**src/rtl/sorted_array_tx_pkg.sv**
```systemverilog
// Shared definitions for the sorted-array serial transmitter: RAM geometry,
// default bit period, sequencing states and small address helpers.
package sorted_array_tx_pkg;

    localparam int DEPTH      = 16;
    localparam int AW         = 4;
    localparam int DW         = 8;
    localparam int DEF_DIV    = 5208;
    localparam int FRAME_BITS = 10;

    localparam logic [AW-1:0] ADDR_FIRST = AW'(0);
    localparam logic [AW-1:0] ADDR_LAST  = AW'(DEPTH - 1);

    typedef enum logic [2:0] {
        ST_IDLE    = 3'd0,
        ST_RD      = 3'd1,
        ST_WAIT    = 3'd2,
        ST_START_B = 3'd3,
        ST_DATA_B  = 3'd4,
        ST_STOP_B  = 3'd5
    } state_t;

    // Next address in the selected walk order (modulo 2**AW).
    function automatic logic [AW-1:0] step_addr(input logic [AW-1:0] addr,
                                                input logic            desc);
        logic [AW-1:0] nxt;
        if (desc) begin
            nxt = addr - 1'b1;
        end else begin
            nxt = addr + 1'b1;
        end
        return nxt;
    endfunction

    // True when addr is the final word of the selected walk order.
    function automatic logic is_last_addr(input logic [AW-1:0] addr,
                                          input logic            desc);
        logic last;
        if (desc) begin
            last = (addr == ADDR_FIRST);
        end else begin
            last = (addr == ADDR_LAST);
        end
        return last;
    endfunction

endpackage

```
**src/rtl/sorted_array_tx_tx_frame.sv**
```systemverilog
// One UART 8N1 frame: loads a byte, drives start/data/stop bits of DIV clocks
// each on txd, and raises frame_done during the last clock of the stop bit so
// the sequencer can act on the very edge the stop bit ends.
module tx_frame
    import sorted_array_tx_pkg::*;
#(
    parameter int DIV = DEF_DIV
) (
    input  logic          clk,
    input  logic          rst_n,
    input  logic          load,
    input  logic [DW-1:0] data,
    output logic          txd,
    output logic          frame_done
);

    localparam int DIVW = (DIV > 1) ? $clog2(DIV) : 1;
    localparam logic [DIVW-1:0] DIV_LAST = DIVW'(DIV - 1);
    localparam logic [DIVW-1:0] DIV_PRE  = DIVW'(DIV - 2);
    localparam logic [2:0]      BIT_LAST = 3'(DW - 1);

    state_t          phase_r;
    logic [DIVW-1:0] div_r;
    logic [2:0]      bit_r;
    logic [DW-1:0]   shift_r;
    logic            txd_r;
    logic            done_r;
    logic            div_end_s;

    // Divider wrap marks the end of the current bit period.
    always_comb begin
        div_end_s = 1'b0;
        if (div_r == DIV_LAST) begin
            div_end_s = 1'b1;
        end else begin
            div_end_s = 1'b0;
        end
    end

    // Bit-phase sequencing, divider, bit counter, shifter and serial line.
    always_ff @(posedge clk or negedge rst_n) begin
        if (!rst_n) begin
            phase_r <= ST_IDLE;
            div_r   <= {DIVW{1'b0}};
            bit_r   <= 3'd0;
            shift_r <= {DW{1'b0}};
            txd_r   <= 1'b1;
            done_r  <= 1'b0;
        end else begin
            // Registered one clock early so it is high during the last stop clock.
            done_r <= (phase_r == ST_STOP_B) && (div_r == DIV_PRE);
            if (load) begin
                phase_r <= ST_START_B;
                shift_r <= data;
                txd_r   <= 1'b0;
                div_r   <= {DIVW{1'b0}};
                bit_r   <= 3'd0;
            end else begin
                case (phase_r)
                    ST_START_B: begin
                        if (div_end_s) begin
                            div_r   <= {DIVW{1'b0}};
                            txd_r   <= shift_r[0];
                            bit_r   <= 3'd0;
                            phase_r <= ST_DATA_B;
                        end else begin
                            div_r <= div_r + 1'b1;
                        end
                    end
                    ST_DATA_B: begin
                        if (div_end_s) begin
                            div_r <= {DIVW{1'b0}};
                            if (bit_r == BIT_LAST) begin
                                txd_r   <= 1'b1;
                                phase_r <= ST_STOP_B;
                            end else begin
                                shift_r <= shift_r >> 1;
                                txd_r   <= shift_r[1];
                                bit_r   <= bit_r + 1'b1;
                            end
                        end else begin
                            div_r <= div_r + 1'b1;
                        end
                    end
                    ST_STOP_B: begin
                        if (div_end_s) begin
                            div_r   <= {DIVW{1'b0}};
                            phase_r <= ST_IDLE;
                        end else begin
                            div_r <= div_r + 1'b1;
                        end
                    end
                    default: begin
                        phase_r <= ST_IDLE;
                        div_r   <= {DIVW{1'b0}};
                        txd_r   <= 1'b1;
                    end
                endcase
            end
        end
    end

    assign txd        = txd_r;
    assign frame_done = done_r;

endmodule

```
**src/rtl/sorted_array_tx.sv**
```systemverilog
// Reads all DEPTH words of the sort RAM in ascending or descending address
// order and sends each as a UART 8N1 frame. The sequencer walks RD -> WAIT ->
// frame for every word; tx_frame owns the bit timing.
module sorted_array_tx
    import sorted_array_tx_pkg::*;
#(
    parameter int DIV = DEF_DIV
) (
    input  logic          C,
    input  logic          anR,
    input  logic          START,
    input  logic          DESC,
    input  logic [DW-1:0] RAMQ,
    output logic [AW-1:0] ADDRQ,
    output logic          TxDQ,
    output logic          BUSYQ,
    output logic          DONEQ
);

    // ST_START_B here means "a frame is in flight"; tx_frame walks the
    // start/data/stop phases itself.
    state_t        state_r;
    logic [AW-1:0] addr_r;
    logic          busy_r;
    logic          done_r;
    logic          desc_r;
    logic          load_r;
    logic          frame_done_s;
    logic          txd_s;

    // Address / pass sequencer with registered BUSY and DONE.
    always_ff @(posedge C or negedge anR) begin
        if (!anR) begin
            state_r <= ST_IDLE;
            addr_r  <= ADDR_FIRST;
            busy_r  <= 1'b0;
            done_r  <= 1'b0;
            desc_r  <= 1'b0;
            load_r  <= 1'b0;
        end else begin
            done_r <= 1'b0;
            load_r <= 1'b0;
            case (state_r)
                ST_IDLE: begin
                    if (START) begin
                        addr_r  <= DESC ? ADDR_LAST : ADDR_FIRST;
                        desc_r  <= DESC;
                        busy_r  <= 1'b1;
                        state_r <= ST_RD;
                    end else begin
                        state_r <= ST_IDLE;
                    end
                end
                ST_RD: begin
                    // RAM samples ADDRQ at this edge; byte is valid during WAIT.
                    load_r  <= 1'b1;
                    state_r <= ST_WAIT;
                end
                ST_WAIT: begin
                    // tx_frame captures RAMQ and drops the line at this edge.
                    state_r <= ST_START_B;
                end
                ST_START_B: begin
                    if (frame_done_s) begin
                        if (is_last_addr(addr_r, desc_r)) begin
                            busy_r  <= 1'b0;
                            done_r  <= 1'b1;
                            state_r <= ST_IDLE;
                        end else begin
                            addr_r  <= step_addr(addr_r, desc_r);
                            state_r <= ST_RD;
                        end
                    end else begin
                        state_r <= ST_START_B;
                    end
                end
                default: begin
                    state_r <= ST_IDLE;
                    busy_r  <= 1'b0;
                end
            endcase
        end
    end

    tx_frame #(
        .DIV(DIV)
    ) u_tx_frame (
        .clk       (C),
        .rst_n     (anR),
        .load      (load_r),
        .data      (RAMQ),
        .txd       (txd_s),
        .frame_done(frame_done_s)
    );

    assign ADDRQ = addr_r;
    assign TxDQ  = txd_s;
    assign BUSYQ = busy_r;
    assign DONEQ = done_r;

endmodule

```
**config.mk**
```make
export PLATFORM = ihp-sg13g2
export DESIGN_NAME = sorted_array_tx
export DESIGN_NICKNAME = d
export VERILOG_FILES = /design/src/rtl/sorted_array_tx_pkg.sv /design/src/rtl/sorted_array_tx_tx_frame.sv /design/src/rtl/sorted_array_tx.sv
export SDC_FILE = /design/constraint.sdc
export NUM_CORES = 1
export LEC_CHECK = 0
export BUFFER_PORTS_ARGS = -buffer_cell sg13g2_buf_1
export CAP_MARGIN = 5
export CORE_ASPECT_RATIO = 1.25
export CORE_MARGIN = 20
export CORE_UTILIZATION = 40
export CTS_CLUSTER_SIZE = 6
export DETAILED_ROUTE_END_ITERATION = 8
export PLACE_DENSITY = 0.55
export SYNTH_ARGS = -nofsm -noshare
export SYNTH_HDL_FRONTEND = slang
export SYNTH_SLANG_ARGS = --single-unit
```
**constraint.sdc**
```tcl
create_clock -name C -period 3.29 [get_ports C]
set_input_delay 0.4935 -clock C [delete_from_list [all_inputs] [get_ports C]]
set_output_delay 0.4935 -clock C [all_outputs]
set_load 0.005 [all_outputs]
```
After elaboration in Yosys (flattened, before gate mapping)
Index checks and enable logic that the tools add are counted.

Logic and storage cells: 98. Input bits: 12. Bits in writable memories: 0. Flip-flop bits (word level): 40. Memories kept: 0. Memory bits (read-only): 0. Latch bits: 0.

Bitwise operators: 1. $add $sub $neg: 4. Equality and inequality tests: 21. Reductions and logical operators: 16. Shift operators: 0. Multiplexer cells: 44. Multiply operators: 0. Magnitude comparators: 0. Div/mod/pow operators: 0.

Operators by type and width (count): $mux 13 (3); $mux 8 (4); $mux 3 (9); $eq 13x13->1 const B (2); $mux 4 (5); $mux 1 (17); $reduce_and 4->1 (4); $add 13x1->13 const B (1); $ne 3x2->1 const B (4); $pmux 3 s4 (1); $ne 2x2->1 const B (5); $eq 3x2->1 const B (3); $eq 3x3->1 const B (3); $pmux 3 s3 (1); $pmux 4 s2 (1); $pmux 1 s3 (2); $pmux 3 s2 (1); $reduce_and 3->1 (2); $reduce_bool 2->1 (3); $add 4x1->4 const B (1); $eq 4x4->1 const B (1); $logic_not 4->1 (1); $sub 4x1->4 const B (1); $add 3x1->3 const B (1); 10 further kinds (10).

Longest topological paths before layout
Gate-level depths: netlist (run 1).

Depth after elaboration: 7. Mapped depth: 6. Gate-level depth less buffers: 5.

Cells and area by module
From an unflattened synthesis (run 1), not the netlist that was laid out.

Cells, all modules: 208. Area, all modules: 3694.0 µm².

Modules (own cells, without submodules): tx_frame (area an instance 2694.3 µm², cells an instance 149, times used 1); sorted_array_tx (area an instance 999.7 µm², cells an instance 59, times used 1).

Worst setup path before layout (run 1)
No wires, ideal clock.

Path kind: register -> register. From: register u_tx_frame.div_r[10]. To: register u_tx_frame.shift_r[0]. Cell stages (with the launch flop): 6. Slack: 1.904 ns. Data arrival time: 1.265 ns. Data required time: 3.168 ns. Path through: dfrbpq_1 nor2b_2 nand4_1 nor4_2 mux2_1 mux2_1.

Longest elaborated chain between the ends: 4.

RTL lines: from (decl) (line sorted_array_tx_tx_frame.sv:23) `logic [DIVW-1:0] div_r;`; from (signal assigned) (line sorted_array_tx_tx_frame.sv:44) `div_r <= {DIVW{1'b0}};`; from (signal assigned) (line sorted_array_tx_tx_frame.sv:56) `div_r <= {DIVW{1'b0}};`; from (signal assigned) (line sorted_array_tx_tx_frame.sv:62) `div_r <= {DIVW{1'b0}};`; $eq 13x13->1 (line sorted_array_tx_tx_frame.sv:33) `if (div_r == DIV_LAST) begin`; $mux 1 (line sorted_array_tx_tx_frame.sv:33); $reduce_bool 2->1 (no line); $reduce_and 3->1 (no line); to (signal assigned) (line sorted_array_tx_tx_frame.sv:46) `shift_r <= {DW{1'b0}};`; to (signal assigned) (line sorted_array_tx_tx_frame.sv:54) `shift_r <= data;`; to (signal assigned) (line sorted_array_tx_tx_frame.sv:77) `shift_r <= shift_r >> 1;`; to (decl) (line sorted_array_tx_tx_frame.sv:25) `logic [DW-1:0] shift_r;`.

No other way between the ends. A chain may end at the register's enable or synchronous reset.

Final worst setup path (run 1)
From: register u_tx_frame.div_r[10]. To: register u_tx_frame.shift_r[2].

Same word-level chain as after synthesis.

==> reports/metrics.csv, run 1 <==
stage,metric,value,unit
pwr,clkPwrFrac,0.236,
sta,rsz0062_at_grt,no,
clocking,cts_tree,done,
sta,slew_headroom,0.8809,
synth,synth-simple-area-share,0.2036,
global_routing,grtUsageTotal,0.04529,
worst_setup_path,reg2reg_to,u_tx_frame.shift_r[2],
floorplan,initial_core_util,0.4165,
drt,drc,0,
worst_setup_path,critPathMaxFanout,8,
synth,ys_seq_area_frac,0.5321,
synth,synth_fp_nets,215,
worst_setup_path,critical_path.startpoint,u_tx_frame.div_r[10],
global_routing,grt_overflow_total,0,
floorplan,pin_count,19,
drt,wl_metal3,2345,µm
floorplan,die_h,145.9,µm
final_layout,drive_gt1_frac,0.05106,
flow_run,maxCapViolCount,0,
drt,via_per_inst,6.128,
clocking,clkTransAtPathRegs,0.04,ns
global_routing,antenna_found_initial,0,
synth,avgSynthCellArea,17.69,µm²
pwr,internal_power,736.0,µW
sta,finalSetupViolCount,0,
worst_setup_path,startpoint_type,flop,
status,status,"finished, final reports clean",
pwr,pwr-share-comb,0.027,
floorplan,rows,27,
clocking,cts_buffers,9,
sta,hold_viol,0,
worst_setup_path,arrival,1.60,ns
synth,ys_seq_elements,39,
clocking,cts_root_buf,buf_4,
drt,first_pass_iters,4,
pwr,switching_share,0.1361,
final_layout,register_area,1911,µm²
drt,metal2_length,2949,µm
clocking,cts_hold_buf,0,
sta,drv_fanout,0,
synth,ys_warn_count,1,
worst_setup_path,critPathKind,reg2reg,
sta,fmax,672.8,MHz
drt,avgRoutedWirePerCell,22.93,µm
worst_setup_path,r2r_setup_slack,1.80,ns
clocking,postCtsSetupBuffers,0,
pwr,powerDensity,219.3,nW/µm²
drt,vias,1440,
sta,fin_ws,1.804,ns
final_layout,layoutNonFillerInstCount,235,
worst_setup_path,rr_startpoint,u_tx_frame.div_r[10],
worst_setup_path,worst-endpoint-required,3.40,ns
drt,drt-total-wl,5389,µm
synth,synthDistinctLibCells,27,
clocking,cts_resized,0,
sta,finalCriticalPeriod,1.486,ns
placed_design,gp_congestion,0.4894,
clocking,cts.sinks,39,
floorplan,fp.coreArea,8622,µm²
sta,worst_pin_slew,0.2986,ns
pwr,ir_drop,1.027,mV
clocking,cts_max_path_buffers,2,
drt,drt_iter0_drc,76,
drt,wl_metal4,94,µm
placed_design,port_buffers,18,
floorplan,tap_cells,0,
synth,synthCells,203,
worst_setup_path,r2r_cells,6,
synth,synth_comb_area_leader,simple AND/OR/NAND/NOR gates,
pwr,p_leak,307.5,nW
placed_design,place_inst,225,
worst_setup_path,critPathCapture,u_tx_frame.shift_r[2],
floorplan,die_area,18200,µm²
final_layout,syn_to_final_growth,8.236,%
pwr,total_power,852.3,µW
synth,synth_compound_gate_area_share,0.09647,
worst_setup_path,endpoint_kind,flop,
pwr,switchingPower,116.0,µW
final_layout,n_antenna_cell,0,
global_routing,grt_max_degree,9,
global_routing,grt_pass1_wl,8971,µm
sta,slew_violations,0,
synth,netlist_area,3591,µm²
synth,synthXorXnorAreaFrac,0.05255,
final_layout,nets,248,
sta,tns,0,ns
drt,ant_nets,0,
pwr,p_seq_frac,0.737,
clocking,clk_latency,0.22,ns
floorplan,die_w,124.7,µm
placed_design,hpwl,4152,µm
sta,fin_crit_sh,0.4518,
global_routing,grt_pass1_vias,1534,
final_layout,fill_cells,542,
clocking,htreeDepth,3,
placed_design,pre_cts_ws,1.808,ns
worst_hold_path,min_path_type,reg2reg,
final_layout,multi_input_area,1575,µm²
synth,synth_mux_area_frac,0.08591,
sta,clock_skew,0.005560,ns
[synth_stat cells]
| library cell | count | area [µm²] |
|---|---|---|
| dfrbpq_1 | 39 | 1911 |
| xor2_1 | 4 | 58.06 |
| nand3_1 | 7 | 63.50 |
| nor2b_2 | 1 | 12.70 |
| or3_2 | 1 | 14.52 |
| and2_1 | 2 | 18.14 |
| nand3b_1 | 2 | 25.40 |
| nor4_2 | 1 | 21.77 |
| and3_1 | 4 | 50.80 |
| xnor2_1 | 9 | 130.6 |
| mux2_1 | 17 | 308.4 |
| and4_1 | 2 | 29.03 |
| a221oi_1 | 1 | 14.52 |
| inv_1 | 14 | 76.20 |
| nor2_1 | 24 | 174.2 |
| nor3_1 | 6 | 54.43 |
| nand2_1 | 16 | 116.1 |
| nor4_1 | 3 | 32.66 |
| a22oi_1 | 5 | 54.24 |
| a21o_1 | 4 | 50.80 |
| nand2b_1 | 5 | 45.36 |
| or4_1 | 1 | 14.52 |
| nand4_1 | 2 | 21.77 |
| buf_1 | 4 | 29.03 |
| o21ai_1 | 14 | 127.0 |
| a21oi_1 | 11 | 99.79 |
| nor2b_1 | 4 | 36.29 |
[area by class of cell]
| cell class | instances | area share |
|---|---|---|
| Timing Repair Buffer | 26 | 0.04855 |
| Inverter | 14 | 0.01961 |
| Clock inverter | 1 | 0.001401 |
| Multi-Input combinational cell | 146 | 0.4052 |
| Clock buffer | 9 | 0.03361 |
| Sequential cell | 39 | 0.4916 |
[placed cells by master (no fill, tap or decap)]
master     n
buf_4      9
o21ai_1   14
nand2b_1   5
nand4_1    2
nor2_1    24
or4_1      1
nand3_1    7
nor3_1     6
nor4_1     3
a21o_1     4
and2_1     2
nor2b_1    4
dfrbpq_1  39
a221oi_1   1
or3_2      1
and3_1     4
buf_1     26
xor2_1     4
nand2_1   16
nand3b_1   2
inv_1     15
and4_1     2
nor4_2     1
xnor2_1    9
a21oi_1   11
mux2_1    17
a22oi_1    5
nor2b_2    1
[cell families (layout without fill, tap and decap cells)]
kind of cell    Yosys count  count (layout)
buf+inv                  18              50
compound gates           35              35
mux                      17              17
flops                    39              39
simple gates             81              81
xor+xnor                 13              13
[state kept, by name, summed over array words and instances, names as in the netlist]
signal / flops
DONEQ: 1
u_tx_frame.bit_r: 3
u_tx_frame.phase_r: 3
state_r: 2
desc_r: 1
u_tx_frame.div_r: 13
u_tx_frame.txd: 1
u_tx_frame.frame_done: 1
BUSYQ: 1
load_r: 1
u_tx_frame.shift_r: 8
ADDRQ: 4
[per-stage QoR]
step	hold slack [ns]	area, µm²	util
floorplan	0.2765	3591	-
global placement	0.2875	3750	0.4350
detailed placement	0.2888	3750	0.4350
CTS	0.3007	3886	0.4508
global route	0.3210	3886	0.4508
finish	0.2967	3886	0.4508
[worst min-delay path by stage]
stage,from,endpoint,slack [ns],depth (start not counted)
floorplan,state_r[1],load_r,0.28,1
CTS,BUSYQ,BUSYQ,0.30,2
global route,BUSYQ,BUSYQ,0.32,2
detailed placement,BUSYQ,BUSYQ,0.29,2
finish,BUSYQ,BUSYQ,0.30,2
global placement,BUSYQ,BUSYQ,0.29,2
[metal layers]
metal | up-vias | GRT usage | share of wire
Metal1 | 796 | - | -
Metal5 | - | 0 | 0
Metal2 | 631 | 0.1152 | 0.55
Metal4 | 0 | 0 | 0.017
Metal3 | 13 | 0.07132 | 0.44
[worst max-delay path, stage by stage, from the launching register on]
cell      delay, ns
dfrbpq_1       0.21
nor2b_2        0.11
nand4_1        0.26
nor4_2         0.20
buf_1          0.25
mux2_1         0.21
mux2_1         0.11
[power groups by stage]
stage	Clock, mW	Combinational (mW)	Sequential, mW
after floorplan	0	0.0105	0.634
after global placement	0	0.0233	0.634
after detailed placement	0	0.0235	0.634
after CTS	0.210	0.0236	0.628
after global routing	0.227	0.0261	0.628
final	0.201	0.0231	0.628
(Power assumes the default switching activity.)
==> inputs of run 2 (changes only) <==
--- a/config.mk
+++ b/config.mk
@@ -5,6 +5,7 @@
 export SDC_FILE = /design/constraint.sdc
 export NUM_CORES = 1
 export LEC_CHECK = 0
+export ABC_AREA = 1
 export BUFFER_PORTS_ARGS = -buffer_cell sg13g2_buf_1
 export CAP_MARGIN = 5
 export CORE_ASPECT_RATIO = 1.25
==> constraint.sdc (replaced) <==
create_clock -name C -period 1.39 [get_ports C]
set_input_delay 0.2085 -clock C [delete_from_list [all_inputs] [get_ports C]]
set_output_delay 0.2085 -clock C [all_outputs]
set_load 0.005 [all_outputs]
==> run 2 against run 1 <==
  * Cell count increased by 22%
  * Critical path depth is 1 higher
  * Via count rose by 11%
  * Power rose to 3.2 times the previous value
  * Sequential power increased to 2.8 times the previous value
  * Non-clock buffer count is 17 higher
  * Largest cell class unchanged
  * Largest power group unchanged
==> reports/metrics.csv, run 2 <==
stage,metric,value,unit
global_routing,grtUsageTotal,0.04615,
final_layout,n_antenna_cell,0,
clocking,cts_hold_buf,0,
clocking,cts_root_buf,buf_4,
final_layout,fin_util,0.4653,
sta,finalCriticalPeriod,1.287,ns
final_layout,multi_input_area,1384,µm²
worst_setup_path,arrival,1.39,ns
synth,synth.area.top_cells,"dfrbpq_1 (54%), nand2_1 (7.2%), inv_1 (6.0%)",
synth,avgSynthCellArea,14.95,µm²
global_routing,metal4_usage,0,
final_layout,drive_gt1_frac,0.06643,
placed_design,place_inst,270,
placed_design,gp_congestion,0.4731,
global_routing,grt_pass1_wl,9252,µm
final_layout,final_cell_mix,"buf_1 (42), inv_1 (40), dfrbpq_1 (38), nand2_1 (35), nor2_1 (24)",
placed_design,pre_cts_ws,0.03786,ns
drt,via_per_inst,5.598,
global_routing,grt_overflow_total,0,
drt,metal2_length,3041,µm
sta,hold_viol,0,
synth,synthFlopType,dfrbpq_1,
sta,slew_violations,0,
final_layout,largest_reg_flops,13,
worst_setup_path,critPathMaxFanout,5,
drt,wl_metal3,2439,µm
worst_hold_path,min_path_type,in2reg,
drt,drc,0,
drt,drt-total-wl,5617,µm
sta,fmax,776.8,MHz
pwr,ir_drop,7.107,mV
floorplan,pin_count,19,
drt,first_pass_iters,4,
sta,slew_headroom,0.9143,
global_routing,grt_use_metal3,0.07528,
final_layout,fill_cells,533,
placed_design,port_buffers,18,
floorplan,initial_core_util,0.4121,
clocking,cts_tree,done,
global_routing,metal2_usage,0.1140,
synth,ys_seq_elements,39,
drt,vias,1601,
floorplan,die_area,17920,µm²
clocking,htreeDepth,3,
sta,worst_pin_slew,0.2149,ns
final_layout,layout_commonest_cell,buf_1,
clocking,clkTransAtPathRegs,0.04,ns
floorplan,tap_cells,0,
drt,drt_iter0_drc,103,
final_layout,layoutNonFillerInstCount,286,
clocking,cts_max_path_buffers,2,
clocking,clk_latency,0.23,ns
synth,ys_warn_count,1,
floorplan,rows,27,
final_layout,register_area,1912,µm²
synth,synthDistinctLibCells,23,
pwr,p_leak,296.3,nW
sta,rsz0062_at_grt,no,
synth,synthCells,235,
synth,ys_seq_area_frac,0.5439,
synth,netlist_area,3513,µm²
final_layout,nets,299,
synth,synth_top_area_frac,0.5439,
final_layout,syn_to_final_growth,12.91,%
worst_setup_path,endpoint_kind,flop,
sta,fin_crit_sh,0.9261,
worst_setup_path,critPathKind,reg2reg,
global_routing,antenna_found_initial,0,
pwr,powerDensity,681.8,nW/µm²
sta,fin_ws,0.1027,ns
sta,clock_skew,0.004123,ns
worst_setup_path,worst-endpoint-required,1.50,ns
floorplan,die_w,123.8,µm
synth,synth_largest_area_cell,dfrbpq_1,
synth,synth_fp_nets,247,
synth,synthTopCellsByCount,"dfrbpq_1 (39), inv_1 (39), nand2_1 (35)",
drt,ant_nets,0,
global_routing,grt_busiest_layer,Metal2,
global_routing,grt_pass1_vias,1657,
worst_setup_path,startpoint_type,flop,
sta,finalSetupViolCount,0,
sta,tns,0,ns
worst_setup_path,r2r_setup_slack,0.10,ns
placed_design,hpwl,4326,µm
flow_run,maxCapViolCount,0,
status,status,"finished, final reports clean",
clocking,cts.sinks,39,
sta,drv_fanout,0,
clocking,cts_buffers,9,
floorplan,fp.coreArea,8524,µm²
final_layout,max_flop_register,u_tx_frame.div_r,
drt,wl_metal4,136,µm
drt,avgRoutedWirePerCell,19.64,µm
floorplan,die_h,144.8,µm
global_routing,grt_max_degree,9,
run 2: changes by cell type in the layout (fill, tap and decap cells not counted), sizes merged, moves of 8 or more:
cell | before | now
nor3 | 6 | 14
mux2 | 17 | 0
nand2 | 16 | 36
inv | 15 | 41
buf | 35 | 52
run 2: what timing repair did:
| item | CTS | global route |
|---|---|---|
| endpoints found under the setup margin | 0 | 10 |
| endpoints found under the hold margin | 0 | 0 |
| setup buffers | 0 | 6 |
| gates resized for setup | 0 | 3 |
run 2: final cells by class:
class,instances,share of cell area
clock buffers,9,0.03294
clock inverters,1,0.001372
inverters,40,0.05535
multi-input cells,154,0.3490
flip-flops and latches,39,0.4822
repair buffers,43,0.07914
run 2: critical path, cell delays in order (launching register included):
cell and delay, ns:
dfrbpq_2 0.21, nand3_1 0.13, nor3_2 0.16, nand4_1 0.22, nor3_2 0.17, nand3_1 0.14
nand2b_2 0.05, nor2b_2 0.10
run 2: kinds of logic after synthesis:
logic type / synth area share
simple gates: 0.2681
flops: 0.5439
compound gates: 0.1084
buf+inv: 0.06715
xor+xnor: 0.01240
run 2: worst paths after layout:
check                      cells past startpoint           startpoint                    end
max in group asynchronous                      3                  anR               ADDRQ[1]
min in group asynchronous                      1                  anR  u_tx_frame.shift_r[5]
min                                            3              RAMQ[7]  u_tx_frame.shift_r[7]
max reg2reg                                    7  u_tx_frame.div_r[0]   u_tx_frame.div_r[12]
max                                            7  u_tx_frame.div_r[0]   u_tx_frame.div_r[12]
min reg2reg                                    1  u_tx_frame.div_r[0]    u_tx_frame.div_r[0]
run 2: stage by stage:
| step | instance area [µm²] | hold WS [ns] | power [mW] |
|---|---|---|---|
| 2_1_floorplan | 3513 | 0.2534 | 2.069 |
| 3_3_place_gp | 3767 | 0.2702 | 2.234 |
| 3_5_place_dp | 3767 | 0.2716 | 2.233 |
| 4_1_cts | 3903 | 0.1361 | 2.732 |
| 5_1_grt | 3966 | 0.1336 | 2.867 |
| 6_report | 3966 | 0.1507 | 2.704 |
run 2: power breakdown:
part           switching, mW  internal, mW
Sequential            0.0549          1.67
Combinational          0.312         0.177
Clock                  0.246         0.239
Total                  0.614          2.09
run 2: metal layers:
metal | up-vias | part of all wire
Metal5 | - | 0
Metal3 | 23 | 0.43
Metal1 | 905 | -
Metal4 | 0 | 0.024
Metal2 | 673 | 0.54
